$ cat src/rtl/ahb_reg_slave.sv
// AHB-lite slave with a bank of NREGS 32-bit registers, WAIT wait states and byte-lane writes.
// Define AHB_REG_SLAVE_ERR_EN to build the two-cycle ERROR response for illegal accesses.
module ahb_reg_slave #(
  parameter int NREGS = 8,
  parameter int WAIT  = 1
) (
  input  logic                HCLK_I,
  input  logic                HRESET_I,
  input  logic                HSEL_I,
  input  logic [31:0]         HADDR_I,
  input  logic [1:0]          HTRANS_I,
  input  logic                HWRITE_I,
  input  logic [2:0]          HSIZE_I,
  input  logic [31:0]         HWDATA_I,
  input  logic                HREADY_I,
  output logic                HREADYOUT_O,
  output logic                HRESP_O,
  output logic [31:0]         HRDATA_O,
  output logic [32*NREGS-1:0] REGS_O
);
  localparam int IDX_W = (NREGS > 1) ? $clog2(NREGS) : 1;

`ifdef AHB_REG_SLAVE_ERR_EN
  typedef enum logic [2:0] {S_IDLE, S_WAITST, S_DONE, S_ERR1, S_ERR2} state_t;
`else
  typedef enum logic [1:0] {S_IDLE, S_WAITST, S_DONE} state_t;
`endif

  state_t state_q, state_d, first_state;

  logic [31:0]      regs [NREGS];
  logic [IDX_W-1:0] idx_p0;
  logic             wr_p0;
  logic             ok_p0;
  logic [3:0]       mask_p0;
  logic [3:0]       cnt_p0;

  logic       accept;
  logic       in_range;
  logic       size_ok;
  logic [1:0] lo_al;
  logic [3:0] mask_ap;
  logic       we;
  logic       rd_en;
  logic       unused_bits;

  assign unused_bits = &{1'b0, HADDR_I[31:12], HTRANS_I[0]};

  // Address phase decode; lo_al is the address forced down to the size alignment
  always_comb begin
    accept   = HSEL_I & HREADY_I & HTRANS_I[1] & HREADYOUT_O;
    in_range = {22'd0, HADDR_I[11:2]} < 32'(NREGS);
    size_ok  = HSIZE_I <= 3'd2;
    case (HSIZE_I)
      3'd1:    lo_al = {HADDR_I[1], 1'b0};
      3'd2:    lo_al = 2'b00;
      default: lo_al = HADDR_I[1:0];
    endcase
    case (HSIZE_I)
      3'd0:    mask_ap = 4'b0001 << lo_al;
      3'd1:    mask_ap = 4'b0011 << lo_al;
      3'd2:    mask_ap = 4'b1111;
      default: mask_ap = 4'b0000;
    endcase
    first_state = (WAIT > 0) ? S_WAITST : S_DONE;
`ifdef AHB_REG_SLAVE_ERR_EN
    if (!(in_range && size_ok && (lo_al == HADDR_I[1:0]))) first_state = S_ERR1;
`endif
  end

  always_ff @(posedge HCLK_I) begin
    if (HRESET_I) state_q <= S_IDLE;
    else          state_q <= state_d;
  end

  always_comb begin
    state_d = state_q;
    case (state_q)
      S_IDLE, S_DONE: state_d = accept ? first_state : S_IDLE;
      S_WAITST:       if (cnt_p0 == 4'(WAIT - 1)) state_d = S_DONE;
`ifdef AHB_REG_SLAVE_ERR_EN
      S_ERR1:         state_d = S_ERR2;
      S_ERR2:         state_d = accept ? first_state : S_IDLE;
`endif
      default:        state_d = S_IDLE;
    endcase
  end

  always_comb begin
    HREADYOUT_O = 1'b1;
    HRESP_O     = 1'b0;
    we          = 1'b0;
    rd_en       = 1'b0;
    case (state_q)
      S_WAITST: HREADYOUT_O = 1'b0;
      S_DONE: begin
        we    = wr_p0 & ok_p0;
        rd_en = ~wr_p0 & ok_p0;
      end
`ifdef AHB_REG_SLAVE_ERR_EN
      S_ERR1: begin
        HREADYOUT_O = 1'b0;
        HRESP_O     = 1'b1;
      end
      S_ERR2: HRESP_O = 1'b1;
`endif
      default: ;
    endcase
    HRDATA_O = rd_en ? regs[idx_p0] : 32'd0;
  end

  // Stage p0: captured address phase, held through the data phase
  always_ff @(posedge HCLK_I) begin
    if (HRESET_I) begin
      cnt_p0  <= 4'd0;
      idx_p0  <= '0;
      wr_p0   <= 1'b0;
      ok_p0   <= 1'b0;
      mask_p0 <= 4'd0;
    end else begin
      cnt_p0 <= (state_q == S_WAITST) ? cnt_p0 + 4'd1 : 4'd0;
      if (accept) begin
        idx_p0  <= HADDR_I[IDX_W+1:2];
        wr_p0   <= HWRITE_I;
        ok_p0   <= in_range & size_ok;
        mask_p0 <= mask_ap;
      end
    end
  end

  // Write commits on the edge that ends DONE, lane by lane
  always_ff @(posedge HCLK_I) begin
    for (int i = 0; i < NREGS; i++) begin
      if (HRESET_I) begin
        regs[i] <= 32'd0;
      end else if (we && (idx_p0 == IDX_W'(i))) begin
        for (int b = 0; b < 4; b++) begin
          if (mask_p0[b]) regs[i][8*b +: 8] <= HWDATA_I[8*b +: 8];
        end
      end
    end
  end

  for (genvar g = 0; g < NREGS; g++) begin : g_regs
    assign REGS_O[32*g +: 32] = regs[g];
  end

endmodule

$ cat config.mk
export PLATFORM = ihp-sg13g2
export DESIGN_NAME = ahb_reg_slave
export DESIGN_NICKNAME = d
export VERILOG_FILES = /design/src/rtl/ahb_reg_slave.sv
export SDC_FILE = /design/constraint.sdc
export NUM_CORES = 1
export LEC_CHECK = 0
export BUFFER_PORTS_ARGS = -buffer_cell sg13g2_buf_1
export CAP_MARGIN = 20
export CORE_AREA = 20 20 302 305
export CTS_BUF_LIST = sg13g2_buf_16
export DETAILED_ROUTE_END_ITERATION = 6
export DIE_AREA = 0 0 322 325
export SYNTH_ARGS = -nofsm -noshare
export SYNTH_HDL_FRONTEND = slang
export SYNTH_SLANG_ARGS = --single-unit
$ cat constraint.sdc
create_clock -name HCLK_I -period 1.05 [get_ports HCLK_I]
set_input_delay 0.21 -clock HCLK_I [delete_from_list [all_inputs] [get_ports HCLK_I]]
set_output_delay 0.21 -clock HCLK_I [all_outputs]
set_load 0.02 [all_outputs]
# Word level (Yosys, flattened, before mapping)
# Memories as Yosys holds them, arrays and structs flattened. A register that Yosys moved wholly into a read port is not among the register bits.
# Index checks and enable logic that the tools add are counted.
dict set report totals {
  elab_cells 223
  n_memories 1
  out_inout_bits 290
  in_bits 74
  mem_bits_rw 256
  register_bits 15
}
# memory depth word_bits rd rd_ports_with_merged_regs write_ports line_no
set mem_list {}
lappend mem_list {regs 8 32 9 1 8 31} ;# logic [31:0] regs [NREGS];
dict set report classes {
  n_reduce_logical 14
  n_mux 145
  magnitude_cmp 2
  n_eq_ne 12
  n_bitwise 40
  n_addsub 1
  n_shift 2
}
# cell count
set ops {}
lappend ops {{$mux W8} 32}
lappend ops {{$mux W1} 106}
lappend ops {{$mux W32} 1}
lappend ops {{$or A1 B1 Y1} 32}
lappend ops {{$eq A3 B3 Y1 const B} 4}
lappend ops {{$pmux W4 S3} 1}
lappend ops {{$lt A10 B4 Y1 const B} 1}
lappend ops {{$eq A3 B2 Y1 const B} 3}
lappend ops {{$logic_and A1 B1 Y1} 8}
lappend ops {{$pmux W2 S2} 2}
lappend ops {{$and A1 B1 Y1} 6}
lappend ops {{$eq A3 B1 Y1 const B} 2}
lappend ops {{$logic_not A3 Y1} 2}
lappend ops {{$mux W3} 2}
lappend ops {{$add A4 B1 Y4 const B} 1}
lappend ops {{$logic_not A4 Y1} 1}
lappend ops {{$reduce_or A2 Y1} 2}
lappend ops {{$shl A1 B2 Y4 const A} 1}
lappend ops {{$shl A2 B2 Y4 const A} 1}
lappend ops {{$le A3 B2 Y1 const B} 1}
lappend ops {{$eq A2 B1 Y1 const B} 1}
lappend ops {{$eq A2 B2 Y1 const B} 1}
lappend ops {{$logic_not A2 Y1} 1}
lappend ops {{$mux W2} 1}
lappend ops {{other kinds (2)} 3}

# Longest topological paths before layout
# Gate-level depths: netlist of run 1.
dict set report logic_depth {
  depth_word 7
  ltp_mapped 8
  ltp_nobuf 4
}

# Least setup slack after synthesis of run 1
# Ideal clock, no wire load.
dict set report synth_path {
  kind {register to output}
  start {register with a tool-made name}
  end {output HRDATA_O[10]}
  arrival_time_ns 0.986
  required_time_ns 0.840
  path_stages_with_launch 6
  setup_slack_ns -0.146
  path_buffers 2
  cell_sequence {dfrbpq_1 -> buf_2 -> buf_2 -> mux4_1 -> a22oi_1 -> inv_1}
}
# element line_no
set synth_lines {}
lappend synth_lines {{end: declaration} 18} ;# output logic [31:0] HRDATA_O,

# Worst setup path after layout of run 1
dict set report layout_path {
  start {register state_q[0]}
  end {output HRDATA_O[24]}
}
dict set report layout_between {
  elab_chain_len 3
}
# element line_no
set layout_rtl {}
lappend layout_rtl {{start: declaration} 29} ;# state_t state_q, state_d, first_state;
lappend layout_rtl {{start signal: assignment} 73} ;# else state_q <= state_d;
lappend layout_rtl {{$eq A2 B2 Y1} 94} ;# case (state_q)
lappend layout_rtl {{$mux W1} 94}
lappend layout_rtl {{$mux W32} 109} ;# HRDATA_O = rd_en ? regs[idx_p0] : 32'd0;
# No other way between the ends.

==> flow_metrics.py, run 1 <==
metrics = {
    "synth": {
        "synth_simple_gate_area_frac": 0.2079,
        "muxShareOfSynthArea": 0.09413,
        "synth_xor_area_frac": 0.001681,
        "synth_area_leader_cell": "dfrbpq_1",
        "yosysSeqAreaShare": 0.5181,
        "synth_comb_area_leader": "simple AND/OR/NAND/NOR gates",
        "synth-compound-area-share": 0.1098,
        "ys_ff_latch": 274,
        "avgSynthCellArea_um2": 17.61,
        "synth_warnings": 1,
        "synth_area_leaders": "dfrbpq_1 (52%), nand2_1 (14%), mux4_1 (9.4%)",
        "synth_top_area_share": 0.5181,
        "syn_inst": 1471,
        "synth.distinct_cells": 31,
        "syn_area_um2": 25910,
    },
    "final_layout": {
        "fillCellCount": 4503,
        "layout.nets": 2323,
        "n_antenna_cell": 0,
        "final_util": 0.4778,
        "design_area_um2": 37660,
        "final_layout_size_suffix_gt1_frac": 0.3262,
        "area_delta_synth_final_pct": 45.36,
    },
    "die": {
        "core_um2": 78810,
        "die_y_um": 325,
        "tapCellCount": 0,
        "initial_core_util": 0.3287,
        "rows": 74,
        "num_io_pins": 364,
        "die_area_um2": 104700,
        "die-width_um": 322,
    },
    "routing": {
        "dr.pass1.iters": 5,
        "viasPerCell": 5.759,
        "vias": 12980,
        "wl_metal3_um": 36650,
        "metal2_length_um": 40010,
        "wirelength_um": 78490,
        "remaining_drc_errors": 0,
        "metal4_length_um": 1834,
        "postRouteAntennaNets": 0,
        "drtIter0Drc": 656,
        "wire_per_inst_um": 34.84,
    },
    "clock_tree": {
        "clock_path_buffers": 3,
        "insertion_delay_ps": 280,
        "numClockSinks": 274,
        "hold_buffers": 0,
        "tritoncts": "done",
        "htree_num_levels": 3,
        "cts_buffers": 44,
        "root_buffer": "buf_16",
        "clkTransAtPathRegs_ps": 30,
    },
    "timing": {
        "clock-skew-final_ps": 7.978,
        "relSlewSlack": 0.8678,
        "period_minus_slack_ps": 1464,
        "fanout_violations": 0,
        "finalSetupViolations": 289,
        "final_max_slew_viol_count": 0,
        "worst_slack_ps": -413.6,
        "max_freq_mhz": 683.3,
        "fin_crit_sh": 1.394,
        "max_slew.worst_pin.slew_ps": 331.4,
        "rsz0062_at_grt": "yes",
        "hold_viol": 0,
    },
    "worst_setup_path": {
        "cp_slowest_cell": "nor4_2",
        "required_ps": 840,
        "cpPeakStageDelay_ps": 180,
        "cpMostUsedCell": "buf_8",
        "r2r_end": "regs[0][17]$_SDFFCE_PN0P_",
        "r2r-start": "state_q[0]$_SDFFE_PP0P_",
        "end_kind": "output pin",
        "worstPathArrival_ps": 1250,
        "cp_cell_sequence": "nand2b_2, nor4_2, buf_2, buf_8, a22oi_1, inv_2, buf_8",
        "rr_worst_depth": 10,
        "path_max_fanout": 8,
        "path_delay_family": "buffers and inverters",
        "crit_path_start_kind": "flip-flop",
        "critPathBufInv": 4,
        "regToRegSetupSlack_ps": -220,
        "path_class": "reg -> out",
    },
    "min_path": {
        "holdPathEnd": "wr_p0$_SDFFE_PP0P_",
        "hp-start": "HWRITE_I",
        "min_path_type": "in -> reg",
        "hold_depth": 3,
    },
    "power": {
        "pwr_density_cell_nw_per_um2": 675.3,
        "combPwrFrac": 0.037,
        "p_sw_frac": 0.1562,
        "leakage_nw": 2839,
        "power_frac_seq": 0.557,
        "peakVddDrop_uv": 18510,
        "internal_power_w": 0.02146,
        "switchingPower_w": 0.003971,
        "p_total_w": 0.02543,
        "clockPowerShare": 0.406,
    },
    "run_status": {
        "violations": "negative setup slack",
        "status": "complete, but fails checks",
    },
    "placed_design": {
        "port_buffers": 341,
        "placed_area_um2": 32470,
        "hpwl_um": 60190,
        "finalWeightedCongestion": 0.5601,
    },
    "global_route": {
        "antenna_found_initial": 0,
        "grt_pass1_wl_um": 114800,
        "grt_pass1_vias": 13740,
        "overflow": 0,
        "grt_max_degree": 9,
        "gr-usage-all-layers": 0.09674,
    },
    "run": {
        "cap_violations": 0,
    },
}
[worst max-delay path by stage]
stage | from | to | depth (start not counted)
6_report | state_q[0]$_SDFFE_PP0P_ | HRDATA_O[24] | 7
3_5_place_dp | flip-flop | HRDATA_O[15] | 7
4_1_cts | state_q[0]$_SDFFE_PP0P_ | HRDATA_O[24] | 7
3_3_place_gp | flip-flop | HRDATA_O[29] | 6
2_1_floorplan | state_q[0]$_SDFFE_PP0P_ | HRDATA_O[10] | 6
5_1_grt | state_q[0]$_SDFFE_PP0P_ | HRDATA_O[24] | 7
[per-layer routing]
layer | GRT usage | up-vias | share of wire
Metal2 | 0.2288 | 6130 | 0.51
Metal5 | 0 | - | 0
Metal1 | - | 6592 | -
Metal4 | 0.001731 | 0 | 0.023
Metal3 | 0.1624 | 254 | 0.47
[flip-flops by register name, summed over array words and instances (netlist names), named ones only]
| register | count |
|---|---|
| state_q | 2 |
| idx_p0 | 3 |
| ok_p0 | 1 |
| wr_p0 | 1 |
| mask_p0 | 4 |
| cnt_p0 | 4 |
| regs | 256 |
[power groups by stage]
stage / clock network, W / logic (W) / registers [W]
2_1_floorplan: 0 / 0.000541 / 0.0143
3_3_place_gp: 0 / 0.000783 / 0.0143
3_5_place_dp: 0 / 0.000794 / 0.0143
4_1_cts: 0.0104 / 0.000904 / 0.0142
5_1_grt: 0.0108 / 0.00101 / 0.0142
6_report: 0.0103 / 0.000936 / 0.0142
[worst register-to-register path: stages (launching register included)]
cell and delay [ps]:
dfrbpq_1 170, nand2b_2 140, buf_1 100, buf_8 80, buf_8 80, buf_16 80
buf_8 70, nor4_2 150, buf_8 130, nand2_2 60, a21oi_2 80
[layout by cell type (no fill, tap or decap), drive strengths merged, types with 2 or more instances in the layout]
cell    count
nor2       10
tiehi     274
nand4      31
nand2b     30
nor4       35
xor2        2
inv        37
buf       656
or2         2
dfrbpq    274
nor2b       8
o21ai      11
nand3       5
mux4       64
nand2     507
and2        6
a21oi     263
a22oi      32
[logic make-up after synthesis]
logic type / Yosys count
buffers and inverters: 184
muxes: 64
other: 2
DFF: 274
and+or+nand+nor: 637
xor gates and xnor gates: 3
AOI/OAI and AO/OA: 307
[metrics by stage]
stage,setup TNS [ps],hold WS [ps],instances,setup WS [ps]
after global placement,-34560,291.6,2191,-275.0
after CTS,-50970,74.98,2252,-488.8
after detailed placement,-41880,297.7,2192,-317.5
after floorplan,-3353,280.6,1744,-127.6
final,-50180,114.4,2253,-413.6
after global routing,-73090,82.08,2253,-524.9
[synth_stat cells, drive strengths merged]
cell and n:
a21o 1, a21oi 263, a22oi 32, and2 6
buf 147, dfrbpq 274, inv 37, mux4 64
nand2 507, nand2b 30, nand3 5, nand3b 1
nand4 31, nor2 10, nor2b 8, nor3 1
nor4 35, o21ai 11, or2 2, or4 1
tiehi 1, tielo 1, xnor2 1, xor2 2
[area by class of cell]
class	instances	area, um2	area share
Clock buffer	50	2268	0.06022
Inverter	37	254.0	0.006745
Multi-Input combinational cell	1011	12480	0.3313
Tie cell	275	1996	0.05300
Timing Repair Buffer	606	7238	0.1922
Sequential cell	274	13430	0.3566
[timing repair]
action / CTS / global route
hold endpoints to repair: 0 / 0
setup buffers: 13 / 2
pin swaps: 241 / 14
resized for setup: 519 / 9
setup endpoints to repair: 289 / 298
Note: power is estimated with default switching activity, not from simulation.
==> run 2: changes to the inputs <==
TNS_END_PERCENT = 20   (was default)
==> flow_metrics.py, run 2 (same netlist as run 1, synthesis figures left out) <==
metrics = {
    "run_status": {
        "status": "complete, but fails checks",
        "violations": "negative setup slack",
    },
    "final_layout": {
        "reg_top3": "regs (256), cnt_p0 (4), mask_p0 (4)",
        "mostFrequentLayoutCells": "nand2_1 (491), buf_1 (371), tiehi (274)",
        "final_util": 0.4525,
        "final_layout_size_suffix_gt1_frac": 0.1641,
        "area_delta_synth_final_pct": 37.64,
        "fillCellCount": 4592,
        "top_register": "regs",
        "largest_reg_flops": 256,
        "final_common_cell": "nand2_1",
        "n_antenna_cell": 0,
        "instances_no_fill": 2248,
        "layout.nets": 2318,
    },
    "global_route": {
        "overflow": 0,
        "gr-usage-all-layers": 0.09219,
        "antenna_found_initial": 0,
        "grt_pass1_wl_um": 109100,
        "grt_max_degree": 9,
        "grt_pass1_vias": 13250,
    },
    "routing": {
        "wire_per_inst_um": 33.70,
        "remaining_drc_errors": 0,
        "dr.pass1.iters": 4,
        "postRouteAntennaNets": 0,
        "wirelength_um": 75760,
        "viasPerCell": 5.746,
        "drtIter0Drc": 713,
        "vias": 12920,
    },
    "worst_setup_path": {
        "cpMostUsedCell": "buf_16",
        "worstPathArrival_ps": 1260,
        "path_class": "reg -> out",
        "cpPeakStageDelay_ps": 240,
        "required_ps": 840,
        "crit_path_start_kind": "flip-flop",
        "cp_slowest_cell": "mux4_1",
        "path_max_fanout": 7,
        "critPathBufInv": 5,
        "cp_cell_sequence": "buf_16, buf_16, buf_1, mux4_1, a22oi_1, inv_2, buf_8",
        "path_delay_family": "buffers and inverters",
        "end_kind": "output pin",
    },
    "die": {
        "num_io_pins": 364,
        "tapCellCount": 0,
        "die-width_um": 322,
        "die_y_um": 325,
        "die_area_um2": 104700,
        "core_um2": 78810,
        "initial_core_util": 0.3287,
        "rows": 74,
    },
    "clock_tree": {
        "insertion_delay_ps": 270,
        "numClockSinks": 274,
        "hold_buffers": 0,
        "htree_num_levels": 3,
        "clkTransAtPathRegs_ps": 30,
        "clock_path_buffers": 3,
        "tritoncts": "done",
        "root_buffer": "buf_16",
        "cts_buffers": 44,
    },
    "placed_design": {
        "finalWeightedCongestion": 0.5543,
        "port_buffers": 341,
        "placed_cells": 2187,
        "hpwl_um": 58910,
    },
    "timing": {
        "timing.setup.tns_ps": -29790,
        "period_minus_slack_ps": 1472,
        "fanout_violations": 0,
        "finalSetupViolations": 287,
        "hold_viol": 0,
        "rsz0062_at_grt": "yes",
        "max_slew.worst_pin.slew_ps": 207.2,
        "whs_ps": 116.9,
        "fin_crit_sh": 1.402,
        "final_max_slew_viol_count": 0,
        "max_freq_mhz": 679.1,
        "worst_slack_ps": -422.5,
        "clock-skew-final_ps": 6.641,
        "relSlewSlack": 0.9174,
    },
    "power": {
        "pwr_density_cell_nw_per_um2": 710.7,
        "leakage_nw": 2938,
        "p_total_w": 0.02535,
        "peakVddDrop_uv": 15230,
    },
    "min_path": {
        "min_path_type": "in -> reg",
    },
    "run": {
        "cap_violations": 0,
    },
}
-- run 2: changes by cell type in the layout (fill, tap and decap cells not counted), moves of 2 or more --
cell / previous run / this run
buf_4: 46 / 48
dfrbpq_2: 3 / 7
dfrbpq_1: 271 / 267
nand2_2: 234 / 16
inv_1: 8 / 29
buf_8: 115 / 103
buf_16: 65 / 60
buf_1: 399 / 371
a21oi_1: 94 / 251
buf_2: 31 / 69
inv_2: 29 / 7
a21oi_2: 169 / 12
nand2_1: 273 / 491
-- run 2: path summary, 6_finish.rpt --
kind | startpoint | end | slack [ps] | depth (start not counted)
setup / recovery | flip-flop | HRDATA_O[8] | -420 | 7
hold / removal | HWRITE_I | wr_p0$_SDFFE_PP0P_ | 120 | 3
setup reg to reg | state_q[0]$_SDFFE_PP0P_ | regs[1][12]$_SDFFCE_PN0P_ | -150 | 8
hold reg to reg | regs[2][26]$_SDFFCE_PN0P_ | regs[2][26]$_SDFFCE_PN0P_ | 300 | 2
-- run 2: stage by stage --
step	setup slack [ps]	instance area [um2]
floorplan	-127.6	27930
global placement	-274.9	32560
detailed placement	-295.7	32570
CTS	-489.1	35200
global route	-554.7	35660
finish	-422.5	35660
-- run 2: per-layer routing --
layer | global-route usage | vias up | part of all wire | wire (um)
Metal1 | - | 6570 | - | -
Metal2 | 0.2145 | 6013 | 0.49 | 37420
Metal3 | 0.1561 | 333 | 0.47 | 35640
Metal4 | 0.003584 | 2 | 0.036 | 2703
Metal5 | 0 | - | 0 | 0
-- run 2: timing repair --
item,in CTS,in global routing
pin swaps,11,51
gates resized for setup,69,67
setup endpoints to repair,289,305
gates cloned,0,0
setup buffers,5,6
-- run 2: worst reg2reg max path: stages (launching register included) --
cell and delay (ps):
dfrbpq_1 170, nand2b_2 140, buf_4 130, buf_2 120, nor4_2 130, buf_2 120, buf_2 110, nand2_1 60
a21oi_1 100
-- run 2: final cells by class --
cell class	count	area [um2]	area share
flip-flops and latches	274	13440	0.3768
tie cells	275	1996	0.05597
inverters	37	219.5	0.006156
multi-input cells	1011	10840	0.3041
clock buffers	50	2268	0.06360
repair buffers	601	6898	0.1934
-- run 2: report_power, final --
group	internal (W)	switching, W
combinational	0.000389	0.000475
clock	0.00692	0.00338
sequential	0.0142	0.0000127
==> run 3: changes to the inputs <==
CORE_AREA = 20 20 249 252   (was 20 20 302 305)
DIE_AREA = 0 0 269 272   (was 0 0 322 325)
PLACE_DENSITY = 0.78   (was default)
==> flow_metrics.py, run 3 (same netlist as run 1, synthesis figures left out) <==
metrics = {
    "global_route": {
        "overflow": 0,
        "antenna_found_initial": 0,
        "grt_max_degree": 9,
        "grt_pass1_vias": 13110,
        "gr-usage-all-layers": 0.1242,
        "grt_pass1_wl_um": 104700,
    },
    "timing": {
        "period_minus_slack_ps": 1424,
        "hold_viol": 0,
        "fin_crit_sh": 1.356,
        "final_max_slew_viol_count": 0,
        "max_freq_mhz": 702.3,
        "fanout_violations": 0,
        "clock-skew-final_ps": 10.15,
        "finalSetupViolations": 289,
        "relSlewSlack": 0.9005,
        "worst_slack_ps": -373.8,
        "max_slew.worst_pin.slew_ps": 249.5,
        "rsz0062_at_grt": "yes",
    },
    "worst_setup_path": {
        "rr_worst_depth": 9,
        "critPathBufInv": 5,
        "r2r_end": "regs[7][23]$_SDFFCE_PN0P_",
        "cp_cell_sequence": "nand2b_2, nor4_2, buf_2, buf_8, buf_2, a22oi_1, inv_2, buf_8",
        "regToRegSetupSlack_ps": -170,
        "path_delay_family": "buffers and inverters",
        "required_ps": 840,
        "cpPeakStageDelay_ps": 170,
        "cp_slowest_cell": "dfrbpq_1",
        "path_max_fanout": 4,
        "worstPathArrival_ps": 1210,
        "path_class": "reg -> out",
        "end_kind": "output pin",
        "r2r-start": "wr_p0$_SDFFE_PP0P_",
        "crit_path_start_kind": "flip-flop",
    },
    "run_status": {
        "violations": "negative setup slack",
        "status": "complete, but fails checks",
    },
    "final_layout": {
        "layout.nets": 2299,
        "final_util": 0.6897,
        "reg_top3": "regs (256), cnt_p0 (4), mask_p0 (4)",
        "design_area_um2": 35740,
        "largest_reg_flops": 256,
        "final_common_cell": "nand2_1",
        "top_register": "regs",
        "multiInputGateArea_um2": 11100,
        "mostFrequentLayoutCells": "nand2_1 (465), buf_1 (365), tiehi (274)",
        "area_delta_synth_final_pct": 37.94,
        "fillCellCount": 2354,
        "final_layout_size_suffix_gt1_frac": 0.1835,
        "seqCellArea_um2": 13430,
        "n_antenna_cell": 0,
    },
    "clock_tree": {
        "clock_path_buffers": 3,
        "numClockSinks": 274,
        "root_buffer": "buf_16",
        "insertion_delay_ps": 260,
        "clkTransAtPathRegs_ps": 20,
        "htree_num_levels": 3,
        "cts_buffers": 44,
        "tritoncts": "done",
    },
    "die": {
        "tapCellCount": 0,
        "num_io_pins": 364,
        "rows": 60,
        "die-width_um": 269,
        "die_y_um": 272,
        "initial_core_util": 0.5000,
        "core_um2": 51820,
        "die_area_um2": 73170,
    },
    "power": {
        "peakVddDrop_uv": 19710,
        "switchingPower_w": 0.003804,
        "clockPowerShare": 0.405,
        "combPwrFrac": 0.033,
        "pwr_density_cell_nw_per_um2": 706.4,
        "internal_power_w": 0.02144,
        "leakage_nw": 1276,
        "power_frac_seq": 0.561,
        "p_sw_frac": 0.1507,
    },
    "placed_design": {
        "finalWeightedCongestion": 0.5966,
        "hpwl_um": 53920,
        "port_buffers": 341,
        "placed_area_um2": 32160,
    },
    "min_path": {
        "holdPathEnd": "wr_p0$_SDFFE_PP0P_",
        "hp-start": "HWRITE_I",
        "hold_depth": 3,
        "min_path_type": "in -> reg",
    },
    "routing": {
        "wire_per_inst_um": 32.03,
        "wirelength_um": 71410,
        "dr.pass1.iters": 5,
        "postRouteAntennaNets": 0,
        "remaining_drc_errors": 0,
        "viasPerCell": 5.878,
        "drtIter0Drc": 815,
        "vias": 13100,
    },
    "run": {
        "cap_violations": 0,
    },
}
run 3: changes by cell type in the layout (fill, tap and decap cells not counted), moves of 4 or more:
cell / delta
a21oi_1: -32
a21oi_2: +32
buf_1: -6
buf_16: +4
buf_2: -8
buf_8: -12
nand2_1: -26
nand2_2: +26
run 3: cell type report:
| cell class | count | share of cell area |
|---|---|---|
| clock buffer | 50 | 0.06346 |
| inverter | 37 | 0.005991 |
| multi-input combinational | 1011 | 0.3107 |
| sequential | 274 | 0.3758 |
| tie | 275 | 0.05585 |
| timing repair buffer | 582 | 0.1882 |
run 3: power groups by stage:
stage	clock (W)	sequential (W)	combinational, W
after floorplan	0	0.0143	0.000540
after global placement	0	0.0143	0.000757
after detailed placement	0	0.0143	0.000771
after CTS	0.0103	0.0142	0.000798
after global routing	0.0106	0.0142	0.000902
final	0.0102	0.0142	0.000840
run 3: worst max path at each step:
stage                                 start                         to  cells after the start
floorplan           state_q[0]$_SDFFE_PP0P_               HRDATA_O[10]                      6
global placement    state_q[0]$_SDFFE_PP0P_  regs[1][13]$_SDFFCE_PN0P_                      7
detailed placement  state_q[0]$_SDFFE_PP0P_  regs[1][11]$_SDFFCE_PN0P_                      7
CTS                 state_q[0]$_SDFFE_PP0P_               HRDATA_O[23]                      8
global route        state_q[0]$_SDFFE_PP0P_               HRDATA_O[28]                      8
finish              state_q[0]$_SDFFE_PP0P_               HRDATA_O[12]                      8
run 3: per-layer routing:
metal   global-route usage  routed length [um]  vias up
Metal1                   -                   -     6528
Metal2              0.3194               38020     6187
Metal3              0.1881               30550      387
Metal4            0.004581                2833        0
Metal5                   0                   0        -
run 3: per-stage QoR:
step | hold slack (ps) | TNS [ps] | std cells | setup WS (ps) | power (W)
after floorplan | 280.6 | -3896 | 1744 | -127.6 | 0.01482
after global placement | 291.1 | -34030 | 2165 | -197.5 | 0.01504
after detailed placement | 297.7 | -46870 | 2165 | -247.4 | 0.01506
after CTS | 100.2 | -36290 | 2224 | -416.3 | 0.02523
after global routing | 129.2 | -55210 | 2229 | -506.3 | 0.02569
final | 128.6 | -36290 | 2229 | -373.8 | 0.02524
run 3: repair_timing:
item,CTS,global route
cloned,0,0
resized for setup,130,72
hold buffers,0,0
setup buffers,12,5
pin swaps,86,33
setup endpoints to repair,289,291
run 3: worst reg2reg max path: cells and delay by family (launching register included):
family | cells | stage delay, ps
buf+inv | 5 | 500
simple gates | 3 | 320
flops | 1 | 210
compound gates | 1 | 80
